===== config.mk =====
export PLATFORM = ihp-sg13g2
export DESIGN_NAME = fifo_wptr_full
export DESIGN_NICKNAME = d
export VERILOG_FILES = /design/src/rtl/fifo_wptr_full.sv
export SDC_FILE = /design/constraint.sdc
export NUM_CORES = 1
export LEC_CHECK = 0
export ABC_AREA = 1
export BUFFER_PORTS_ARGS = -buffer_cell sg13g2_buf_1
export CAP_MARGIN = 20
export CORE_AREA = 20 20 94 97
export CTS_CLUSTER_SIZE = 8
export DETAILED_ROUTE_END_ITERATION = 10
export DIE_AREA = 0 0 114 117
export GPL_ROUTABILITY_DRIVEN = 0
export GPL_TIMING_DRIVEN = 1
export PLACE_DENSITY = 0.51
export SYNTH_ARGS = -nofsm -noshare
export SYNTH_HDL_FRONTEND = slang
export SYNTH_SLANG_ARGS = --single-unit

===== constraint.sdc =====
create_clock -name wclk -period 1.8 [get_ports wclk]
set_input_delay 0.27 -clock wclk [delete_from_list [all_inputs] [get_ports wclk]]
set_output_delay 0.27 -clock wclk [all_outputs]
set_load 0.005 [all_outputs]

===== src/rtl/fifo_wptr_full.sv =====
// Write-side pointer, Gray publication and full/occupancy/overflow status of the async FIFO (wclk domain).
// Optional almost-full flag is built only when FIFO_ALMOST_FULL_EN is defined.
module fifo_wptr_full #(
    parameter int unsigned addr_width = 4,
    parameter int unsigned AF_MARGIN  = 2
) (
    input  logic                  wclk,
    input  logic                  wrst,
    input  logic                  winc,
    input  logic [addr_width-1:0] raddr_g,
    output logic                  wfull,
    output logic [addr_width-2:0] waddress,
    output logic [addr_width-1:0] waddr_g,
    output logic [addr_width-1:0] wcount,
    output logic                  woverflow,
    output logic                  wafull
);

    localparam int unsigned MSB   = addr_width - 1;
    localparam int unsigned DEPTH = 2 ** (addr_width - 1);

    logic [MSB:0] waddr;
    logic [MSB:0] rbin;
    logic [MSB:0] rbin_c;
    logic         accept;

    // Gray to binary: each bit is the XOR of itself and all higher Gray bits
    always_comb begin
        rbin_c = '0;
        for (int i = 0; i < int'(addr_width); i++) begin
            rbin_c[i] = ^(raddr_g >> i);
        end
    end

    // Full when pointers differ only in the wrap bit
    assign wfull    = (waddr[MSB] != rbin[MSB]) && (waddr[MSB-1:0] == rbin[MSB-1:0]);
    assign accept   = winc && !wfull;
    assign wcount   = waddr - rbin;
    assign waddress = waddr[MSB-1:0];

    always_ff @(posedge wclk) begin
        if (!wrst) begin
            waddr     <= '0;
            rbin      <= '0;
            waddr_g   <= '0;
            woverflow <= 1'b0;
        end else begin
            rbin    <= rbin_c;
            waddr_g <= waddr ^ (waddr >> 1);
            if (accept) begin
                waddr <= waddr + addr_width'(1);
            end
            if (winc && wfull) begin
                woverflow <= 1'b1;
            end
        end
    end

`ifdef FIFO_ALMOST_FULL_EN
    assign wafull = (wcount >= addr_width'(DEPTH - AF_MARGIN));
`else
    assign wafull = 1'b0;
    // Margin only matters when the almost-full compare is built
    if (AF_MARGIN >= DEPTH) begin : g_af_margin_unused
    end
`endif

endmodule


=== After elaboration in Yosys (flattened, before gate mapping) ===
Index checks and enable logic that the tools add are counted.

* Reductions and logical operators: 8
* Muxes and demuxes: 0
* $add $sub $neg: 2
* Shifts and indexed selects: 0
* Eq/ne operators: 2
* Bitwise operators: 1
* Magnitude comparators: 0
* Multipliers: 0
* Divide/modulo/power cells: 0

{| class="wikitable"
|+ Operators by type and width
! cell !! count
|-
| parity 4 bit || 4
|-
| adder 4 x 1 -> 4 bit (second input constant) || 1
|-
| subtractor 4 bit || 1
|-
| XOR 4 x 3 -> 4 bit || 1
|-
| equality test 3 bit || 1
|-
| logical AND 1 bit || 3
|-
| logical NOT 1 bit || 1
|-
| inequality test 1 bit || 1
|}

* Memory bits (writable): 0
* Memories kept: 0
* Memory bits (read-only): 0
* Latch bits: 0
* Output and inout bits: 14
* Word-level logic and storage cells: 17
* Input bits: 7
* Register bits after elaboration: 13

=== Longest topological paths before layout ===
Gate-level depths: netlist (run 1).

* Word-level depth: 4
* Mapped depth: 9
* Mapped depth without buffers: 9

=== Worst setup path after synthesis (run 1) ===
No wires, ideal clock.

* Kind: reg2out
* Start: register waddr[1]
* End: output wcount[3]
* Cell stages (with the launch flop): 6
* Slack: 0.883 ns
* Data arrival time: 0.647 ns
* Path through: dfrbpq_1 -> xnor2_1 -> a21oi_1 -> nand2_1 -> nand2_1 -> xnor2_1

* Word-level cells in the longest chain between the ends: 1

{| class="wikitable"
|+ Ends and longest elaborated chain
! what !! line !! source
|-
| from (decl) || 22 || <nowiki>logic [MSB:0] waddr;</nowiki>
|-
| from (signal assigned) || 51 || <nowiki>waddr <= waddr + addr_width'(1);</nowiki>
|-
| subtractor 4 bit || 38 || <nowiki>assign wcount = waddr - rbin;</nowiki>
|-
| to (decl) || 14 || <nowiki>output logic [addr_width-1:0] wcount,</nowiki>
|}

No other way between the ends.

=== Final worst setup path (run 1) ===
Same ends and word-level chain as after synthesis.

==> impl_metrics.yaml, run 1 <==
clock_tree:
  clkLatencyLatePin_ns: 0.17
  cts.repair.resized: 0
  clock-root-buffer: "buf_4"
  cts_buffer_depth: 2
  postCtsSetupRepairBufs: 0
  cts_tree: "done"
  cts_sinks: 13
  cts.hold.buffers_added: 0
  worst_setup_hold_path_clk_slew_ns: 0.05
  cts_max_level: 1
  cts_buffers: 3
synthesis:
  ys_seq_elements: 13
  synth_most_common_cell: "dfrbpq_1"
  synth_common_cells: "13 x dfrbpq_1, 12 x nand2_1, 10 x inv_1"
  synthesis.area_sq_um: 1310
  synth_area_leaders: "dfrbpq_1 49%, nand2_1 6.7%, xnor2_1 6.7%"
  synth_area_per_cell_sq_um: 15.4
  yosysWarnings: 1
  netlist_instances: 85
  yosysTopAreaCell: "dfrbpq_1"
  seq_area_frac_synth: 0.488
  synth_ff_type: "dfrbpq_1"
  synth.distinct_cells: 20
  synth_top_area_frac: 0.488
route:
  dr.pass1.iters: 3
  wl_per_cell_microns: 18.7
  wirelength_microns: 2170
  via_count: 530
  drc: 0
  vias_per_cell: 4.57
  antenna_left: 0
  drtIter0Drc: 14
global_routing:
  grt_pass1_vias: 591
  grt_max_degree: 8
  use_metal2: 0.0540
  grt_util_metal3: 0.0461
  grt_usage: 0.0249
  antenna_found_initial: 0
  grt_pass1_wl_microns: 3540
  grt-busiest-layer: "Metal2"
  overflow: 0
  metal4_usage: 0
pwr:
  seqPwrFrac: 0.652
  ir_drop_mv: 6.49
  p_sw_frac: 0.195
  p_leak_nw: 235
  p_int_mw: 0.521
  p_switching_mw: 0.126
  p_per_area_nw_per_um2: 418
  power_frac_comb: 0.158
  clkPwrFrac: 0.191
sta:
  clock.fmax_mhz: 794
  final-setup-viol-count: 0
  report.final.slew_viol_count: 0
  fin_worst_skew_ns: 0.00146
  rsz0062_at_grt: "no"
  drv_fanout: 0
  relSlewSlack: 0.935
  worst_slew_pin_slew_ns: 0.163
  fin_crit_ns: 1.26
  finalCritPeriodShare: 0.700
  finalHoldViolCount: 0
  fin_ws_ns: 0.540
  fin_tns_setup_ns: 0
status:
  status: "completed"
worst_setup_path:
  cp_slowest_stage_delay_ns: 0.26
  start_kind: "flip-flop"
  crit_arrival_ns: 0.99
  worstSetupPathType: "flip-flop to output pin"
  rr_worst_depth: 6
  required_ns: 1.53
  path_max_fanout: 6
  slowest_stage: "dfrbpq_1"
  worstPathCellList: "xnor2_1, a21oi_1, nand2_1, nand2_1, xnor2_1, buf_1"
  worst_setup_path_end_kind: "output pin"
  worstReg2RegStart: "waddr[0]$_SDFFE_PN0P_"
  r2r_slack_ns: 0.87
  endpoint: "wcount[3]"
  timing.rr.end: "waddr[0]$_SDFFE_PN0P_"
  startpoint: "waddr[1]$_SDFFE_PN0P_"
floorplanning:
  io_pins: 21
  die_area_sq_um: 13300
  die_h_microns: 117
  tapCellCount: 0
  fp-row-count: 19
  start_util: 0.248
  fp.dieW_microns: 114
  coreArea_sq_um: 5270
layout:
  insertedDiodeCount: 0
  layout-drive-gt1-share: 0.164
  area.growth.synth_to_final_pct: 18.6
  finalNonFillerCells: 116
  finish.utilization: 0.294
  nets: 124
  fin_area_sq_um: 1550
min_path:
  worstHoldPathType: "primary input to flip-flop"
run:
  maxCapViolCount: 0
placement:
  hpwl_microns: 1890
  dpl-instance-area_sq_um: 1500
  pre_cts_slack_ns: 0.725
  port-buffer-count: 19
  placed_cells: 112
## worst min-delay path by stage
stage	depth (start not counted)	end	startpoint
CTS	3	rbin[3]$_SDFF_PN0_	raddr_g[3]
finish	3	rbin[3]$_SDFF_PN0_	raddr_g[3]
global route	3	rbin[3]$_SDFF_PN0_	raddr_g[3]
global placement	2	woverflow$_SDFFE_PN0P_	woverflow$_SDFFE_PN0P_
detailed placement	2	woverflow$_SDFFE_PN0P_	woverflow$_SDFFE_PN0P_
floorplan	2	woverflow$_SDFFE_PN0P_	woverflow$_SDFFE_PN0P_
## cells in the final DEF, fill, tap and decap left out, drive strengths merged
cell	Yosys	final
inv	12	13
nor2b	3	3
and3	1	1
nand3	4	4
nand2	19	19
buf	5	23
nor2	7	7
a21oi	6	6
tiehi	1	13
xor2	4	4
dfrbpq	13	13
tielo	1	1
xnor2	6	6
o21ai	3	3
## cells by family after synthesis
| family | share of synthesized area |
|---|---|
| other | 0.0111 |
| buffers and inverters | 0.0847 |
| DFF | 0.488 |
| and+or+nand+nor | 0.239 |
| AOI/OAI and AO/OA | 0.0667 |
| xor gates and xnor gates | 0.111 |
## routing by layer
metal | part of all wire | wire (microns) | up-vias
Metal3 | 0.51 | 1110 | 2
Metal5 | 0 | 0 | -
Metal4 | 0.0087 | 19 | 0
Metal1 | - | - | 316
Metal2 | 0.48 | 1050 | 212
## state kept, by name (all words and copies together) (netlist names)
register,count
waddr_g,4
waddr,4
rbin,4
woverflow,1
## area by class of cell
class,count,area [sq um]
Multi-Input combinational cell,53,544
Fill cell,373,3720
Clock buffer,3,43.5
Inverter,12,72.6
Clock inverter,1,5.44
Sequential cell,13,637
Tie cell,14,102
Timing Repair Buffer,20,145
## through the flow
step           hold WS (ns)  power, mW
6_report              0.253      0.648
5_1_grt               0.256      0.679
4_1_cts               0.252      0.656
3_5_place_dp          0.278      0.534
3_3_place_gp          0.274      0.533
2_1_floorplan         0.272      0.496
## critical path, delay by kind of cell (launching register included)
kind | cells | cell delay (ns)
flip-flops | 1 | 0.26
XOR/XNOR | 2 | 0.24
AND/OR/NAND/NOR | 2 | 0.12
AO/OA/AOI/OAI | 1 | 0.11
buffers and inverters | 1 | 0.08
## power by group through the flow
stage,clock network (mW),logic (mW),registers [mW]
final,0.124,0.102,0.422
after global routing,0.137,0.119,0.423
after CTS,0.127,0.107,0.422
after detailed placement,0,0.106,0.427
after global placement,0,0.106,0.427
after floorplan,0,0.0700,0.426
(Power assumes the default switching activity.)
==> inputs of run 2 (changes only) <==
Settings changed: ABC_AREA 1 to 0, CORE_AREA 20 20 94 97 to 20 20 93 96, DIE_AREA 0 0 114 117 to 0 0 113 116, PLACE_DENSITY 0.51 to 0.52.
Clock period 1.8 ns to 1.3 ns, I/O delays scaled along.
==> run 2 against run 1 <==
  * Global-route usage shrank 0.17 points
  * Count of clock-buffer cells in the layout is the same
  * Setup slack lost 0.43 ns
  * Cell count shrank 13%
  * Power grew 36%
  * Area after synthesis shrank 1.3%
  * Register-to-register slack lost 0.65 ns
  * Non-clock buffer count grew 3
==> impl_metrics.yaml, run 2 <==
sta:
  rsz0062_at_grt: "no"
  holdWs_ns: 0.185
  clock.fmax_mhz: 838
  finalHoldViolCount: 0
  fin_ws_ns: 0.107
  fin_worst_skew_ns: 0.00117
  fin_crit_ns: 1.19
  relSlewSlack: 0.928
  fin_tns_setup_ns: 0
  finalCritPeriodShare: 0.918
  drv_fanout: 0
  report.final.slew_viol_count: 0
  worst_slew_pin_slew_ns: 0.181
  final-setup-viol-count: 0
synthesis:
  synth_ff_type: "dfrbpq_1"
  yosysTopAreaCell: "dfrbpq_1"
  synth_top_area_frac: 0.494
  synth_common_cells: "13 x dfrbpq_1, 10 x and2_1, 8 x xor2_1"
  synth-compound-area-share: 0.0352
  synth_most_common_cell: "dfrbpq_1"
  synth.distinct_cells: 20
  synth_area_leaders: "dfrbpq_1 49%, xor2_1 9.0%, and2_1 7.0%"
  muxShareOfSynthArea: 0.0422
  yosysWarnings: 1
  synth_xor_area_frac: 0.146
  netlist_instances: 70
  seq_area_frac_synth: 0.494
  synth_area_per_cell_sq_um: 18.4
  synthesis.area_sq_um: 1290
  ys_seq_elements: 13
  synthSimpleGateAreaFrac: 0.180
  synth_comb_area_leader: "simple AND/OR/NAND/NOR gates"
clock_tree:
  worst_setup_hold_path_clk_slew_ns: 0.05
  cts_buffer_depth: 2
  cts_buffers: 3
  cts.hold.buffers_added: 0
  clkLatencyLatePin_ns: 0.17
  cts_sinks: 13
  clock-root-buffer: "buf_4"
  cts_max_level: 1
  cts_tree: "done"
route:
  drc: 0
  wirelength_microns: 2060
  antenna_left: 0
  route.metal3.wl_microns: 873
  drtIter0Drc: 17
  wl_metal4_microns: 93
  via_count: 480
  metal2_length_microns: 1100
  wl_per_cell_microns: 20.4
  vias_per_cell: 4.75
  dr.pass1.iters: 3
layout:
  insertedDiodeCount: 0
  finish.utilization: 0.285
  layout-drive-gt1-share: 0.0396
  reg.largest.list: "rbin x4, waddr x4, waddr_g x4"
  mostFrequentLayoutCells: "23 x buf_1, 13 x dfrbpq_1, 13 x tiehi"
  nets: 109
  mostFrequentLayoutCell: "buf_1"
  area.growth.synth_to_final_pct: 15.2
worst_setup_path:
  required_ns: 1.11
  start_kind: "flip-flop"
  worstSetupPathType: "flip-flop to output pin"
  crit_arrival_ns: 1.00
  path_max_fanout: 8
  worst_setup_path_end_kind: "output pin"
placement:
  pre_cts_slack_ns: 0.226
  port-buffer-count: 19
  hpwl_microns: 1750
floorplanning:
  die_h_microns: 116
  fp-row-count: 19
  coreArea_sq_um: 5210
  fp.dieW_microns: 113
  start_util: 0.248
  tapCellCount: 0
  io_pins: 21
  die_area_sq_um: 13100
pwr:
  clkPwrFrac: 0.194
  power_frac_comb: 0.145
  p_switching_mw: 0.157
  ir_drop_mv: 3.39
  p_int_mw: 0.726
  seqPwrFrac: 0.661
  p_leak_nw: 235
  p_per_area_nw_per_um2: 595
  p_sw_frac: 0.178
min_path:
  worstHoldPathType: "primary input to flip-flop"
global_routing:
  grt_max_degree: 9
  grt_pass1_wl_microns: 3230
  grt_pass1_vias: 512
  antenna_found_initial: 0
  overflow: 0
  grt_usage: 0.0231
status:
  status: "completed"
run:
  maxCapViolCount: 0
## run 2: cell types whose count changed in the layout (fill, tap and decap cells not counted), sizes merged, moves of 4 or more
cell	delta
nor2	-6
and2	+10
xor2	+4
nand2	-19
nand2b	+4
inv	-10
## run 2: worst paths after layout
kind	from	end	slack [ns]	cells after the start
setup / recovery	waddr[0]$_SDFFE_PN0P_	wcount[2]	0.11	5
hold / removal	raddr_g[3]	rbin[3]$_SDFF_PN0_	0.18	2
setup reg to reg	waddr[3]$_SDFFE_PN0P_	waddr[0]$_SDFFE_PN0P_	0.22	4
hold reg to reg	woverflow$_SDFFE_PN0P_	woverflow$_SDFFE_PN0P_	0.28	2
## run 2: routing by layer
metal / vias to the layer above / GRT usage / share of wire
Metal5: - / 0 / 0
Metal4: 0 / 0.00285 / 0.045
Metal3: 8 / 0.0350 / 0.42
Metal2: 198 / 0.0574 / 0.53
Metal1: 274 / - / -
## run 2: metrics by stage
stage | total power, mW | area [sq um] | cells
5_1_grt | 0.925 | 1490 | 101
4_1_cts | 0.896 | 1480 | 100
2_1_floorplan | 0.687 | 1380 | 82
6_report | 0.883 | 1490 | 101
3_5_place_dp | 0.722 | 1430 | 96
3_3_place_gp | 0.720 | 1430 | 96
## run 2: power by group through the flow
stage	sequential (mW)	clock, mW	combinational, mW
detailed placement	0.592	0	0.130
floorplan	0.589	0	0.0983
finish	0.584	0.171	0.128
CTS	0.584	0.183	0.130
global placement	0.591	0	0.129
global route	0.585	0.193	0.147
## run 2: cells by family after synthesis
group | count (synthesis)
xor gates and xnor gates | 13
AOI/OAI and AO/OA | 5
DFF | 13
and+or+nand+nor | 24
muxes | 3
buffers and inverters | 10
other | 2
## run 2: repair_timing
item / CTS / global route
setup buffers: 0 / 1
endpoints found under the setup margin: 0 / 1
resized for setup: 0 / 0
## run 2: layout make-up
cell class,count,area (sq um)
clock inverter,1,5.44
multi-input combinational,45,521
inverter,2,10.9
fill,372,3720
timing repair buffer,23,167
clock buffer,3,43.5
sequential,13,637
tie,14,102
## run 2: worst max-delay path, cell delays in order, from the launching register on
cell      delay [ns]
dfrbpq_1        0.25
nand2b_1        0.14
o21ai_1         0.15
buf_1           0.11
xnor2_1         0.09
buf_1           0.09
==> inputs of run 3 (changes only) <==
Settings changed: ABC_AREA 0 to 1, CORE_AREA 20 20 93 96 to 20 20 94 97, DIE_AREA 0 0 113 116 to 0 0 114 117, PLACE_DENSITY 0.52 to 0.51.
==> run 3 against run 2 <==
  * Flip-flop and latch count unchanged
  * Die area increased by 1.8%
  * Core utilization rose by 0.83 points
  * Fmax up 0.83%
  * Via count up 11%
  * Routed wire length increased by 5.6%
  * Combinational power rose by 10%
  * First-iteration DRC count decreased by 12%
  * Critical path depth rose by 1
  * Largest power group unchanged
==> impl_metrics.yaml, run 3 (synthesized netlist as in run 1, its figures left out) <==
layout:
  insertedDiodeCount: 0
  mostFrequentLayoutCells: "20 x buf_1, 13 x dfrbpq_1, 13 x tiehi"
  nets: 124
  fill_cells: 373
  regArea_sq_um: 637
  reg.largest.list: "rbin x4, waddr x4, waddr_g x4"
  finalNonFillerCells: 116
  area.growth.synth_to_final_pct: 18.6
  multi_input_area_sq_um: 544
  mostFrequentLayoutCell: "buf_1"
  layout-drive-gt1-share: 0.164
floorplanning:
  fp-row-count: 19
  die_h_microns: 117
  tapCellCount: 0
  start_util: 0.248
  die_area_sq_um: 13300
  io_pins: 21
  fp.dieW_microns: 114
  coreArea_sq_um: 5270
route:
  antenna_left: 0
  dr.pass1.iters: 4
  drc: 0
  wirelength_microns: 2180
  via_count: 532
  wl_per_cell_microns: 18.8
  drtIter0Drc: 15
  vias_per_cell: 4.59
global_routing:
  grt_max_degree: 8
  overflow: 0
  grt_pass1_vias: 589
  grt_usage: 0.0248
  grt_pass1_wl_microns: 3520
  antenna_found_initial: 0
sta:
  final-setup-viol-count: 0
  finalHoldViolCount: 0
  rsz0062_at_grt: "no"
  finalCritPeriodShare: 0.910
  relSlewSlack: 0.935
  fin_tns_setup_ns: 0
  fin_worst_skew_ns: 0.000353
  report.final.slew_viol_count: 0
  drv_fanout: 0
  worst_slew_pin_slew_ns: 0.163
  clock.fmax_mhz: 845
  fin_crit_ns: 1.18
worst_setup_path:
  crit_arrival_ns: 0.99
  worstPathCellList: "xnor2_1, a21oi_1, nand2_1, nand2_1, xnor2_1, buf_1"
  worst_setup_path_end_kind: "output pin"
  cp_slowest_stage_delay_ns: 0.26
  worstSetupPathType: "flip-flop to output pin"
  crit_family: "flip-flops"
  cp_num_buf_inv: 1
  path_max_fanout: 6
  start_kind: "flip-flop"
  slowest_stage: "dfrbpq_1"
  required_ns: 1.11
clock_tree:
  cts.repair.resized: 0
  cts_max_level: 1
  clock-root-buffer: "buf_4"
  worst_setup_hold_path_clk_slew_ns: 0.05
  postCtsSetupRepairBufs: 0
  cts_buffer_depth: 2
  cts_buffers: 3
  cts_tree: "done"
  cts_sinks: 13
  cts.hold.buffers_added: 0
  clkLatencyLatePin_ns: 0.17
placement:
  hpwl_microns: 1890
  placed_cells: 112
  port-buffer-count: 19
pwr:
  p_sw_frac: 0.191
  seqPwrFrac: 0.655
  ir_drop_mv: 9.00
  p_switching_mw: 0.171
  p_per_area_nw_per_um2: 576
  power_frac_comb: 0.158
  p_leak_nw: 235
  p_int_mw: 0.722
  clkPwrFrac: 0.187
  finalPower_mw: 0.893
status:
  status: "completed"
min_path:
  worstHoldPathType: "primary input to flip-flop"
run:
  maxCapViolCount: 0
run 3: cell types whose count changed in the layout (fill, tap and decap cells not counted), moves of 4 or more:
cell / delta
and2_1: -10
inv_1: +8
nand2_1: +12
nand2_2: +7
nor2b_1: -5
xor2_1: -4
run 3: layout make-up:
type	count	area share
clock inverters	1	0.00351
multi-input cells	53	0.351
clock buffers	3	0.0281
repair buffers	20	0.0937
tie cells	14	0.0656
flip-flops and latches	13	0.411
inverters	12	0.0468
run 3: per-stage QoR:
| step | instance area, sq um | hold WS (ns) | worst slack [ns] | util |
|---|---|---|---|---|
| 4_1_cts | 1550 | 0.177 | 0.0972 | 0.294 |
| 5_1_grt | 1550 | 0.181 | 0.00284 | 0.294 |
| 3_5_place_dp | 1500 | 0.278 | 0.300 | 0.284 |
| 3_3_place_gp | 1500 | 0.274 | 0.313 | 0.284 |
| 6_report | 1550 | 0.179 | 0.117 | 0.294 |
| 2_1_floorplan | 1390 | 0.272 | 0.458 | - |
run 3: power by group through the flow:
| stage | logic (mW) | clock network, mW | registers, mW |
|---|---|---|---|
| floorplan | 0.0970 | 0 | 0.589 |
| CTS | 0.147 | 0.176 | 0.585 |
| global route | 0.164 | 0.190 | 0.586 |
| finish | 0.141 | 0.167 | 0.585 |
| global placement | 0.147 | 0 | 0.591 |
| detailed placement | 0.147 | 0 | 0.592 |
run 3: path summary, 6_finish.rpt:
check	from	to	slack (ns)	cells after the start
setup / recovery	waddr[1]$_SDFFE_PN0P_	wcount[3]	0.12	6
hold / removal	raddr_g[3]	rbin[3]$_SDFF_PN0_	0.18	3
setup reg to reg	waddr[0]$_SDFFE_PN0P_	waddr[0]$_SDFFE_PN0P_	0.37	6
hold reg to reg	woverflow$_SDFFE_PN0P_	woverflow$_SDFFE_PN0P_	0.29	2
run 3: tightest hold or removal path: stages:
cell,delay [ns]
buf_1,0.07
nand2_1,0.04
inv_1,0.02
run 3: layer usage:
layer | track usage | up-vias | wire, microns
Metal1 | - | 315 | -
Metal2 | 0.0536 | 213 | 1030
Metal3 | 0.0461 | 4 | 1130
Metal4 | 0 | 0 | 20
Metal5 | 0 | - | 0
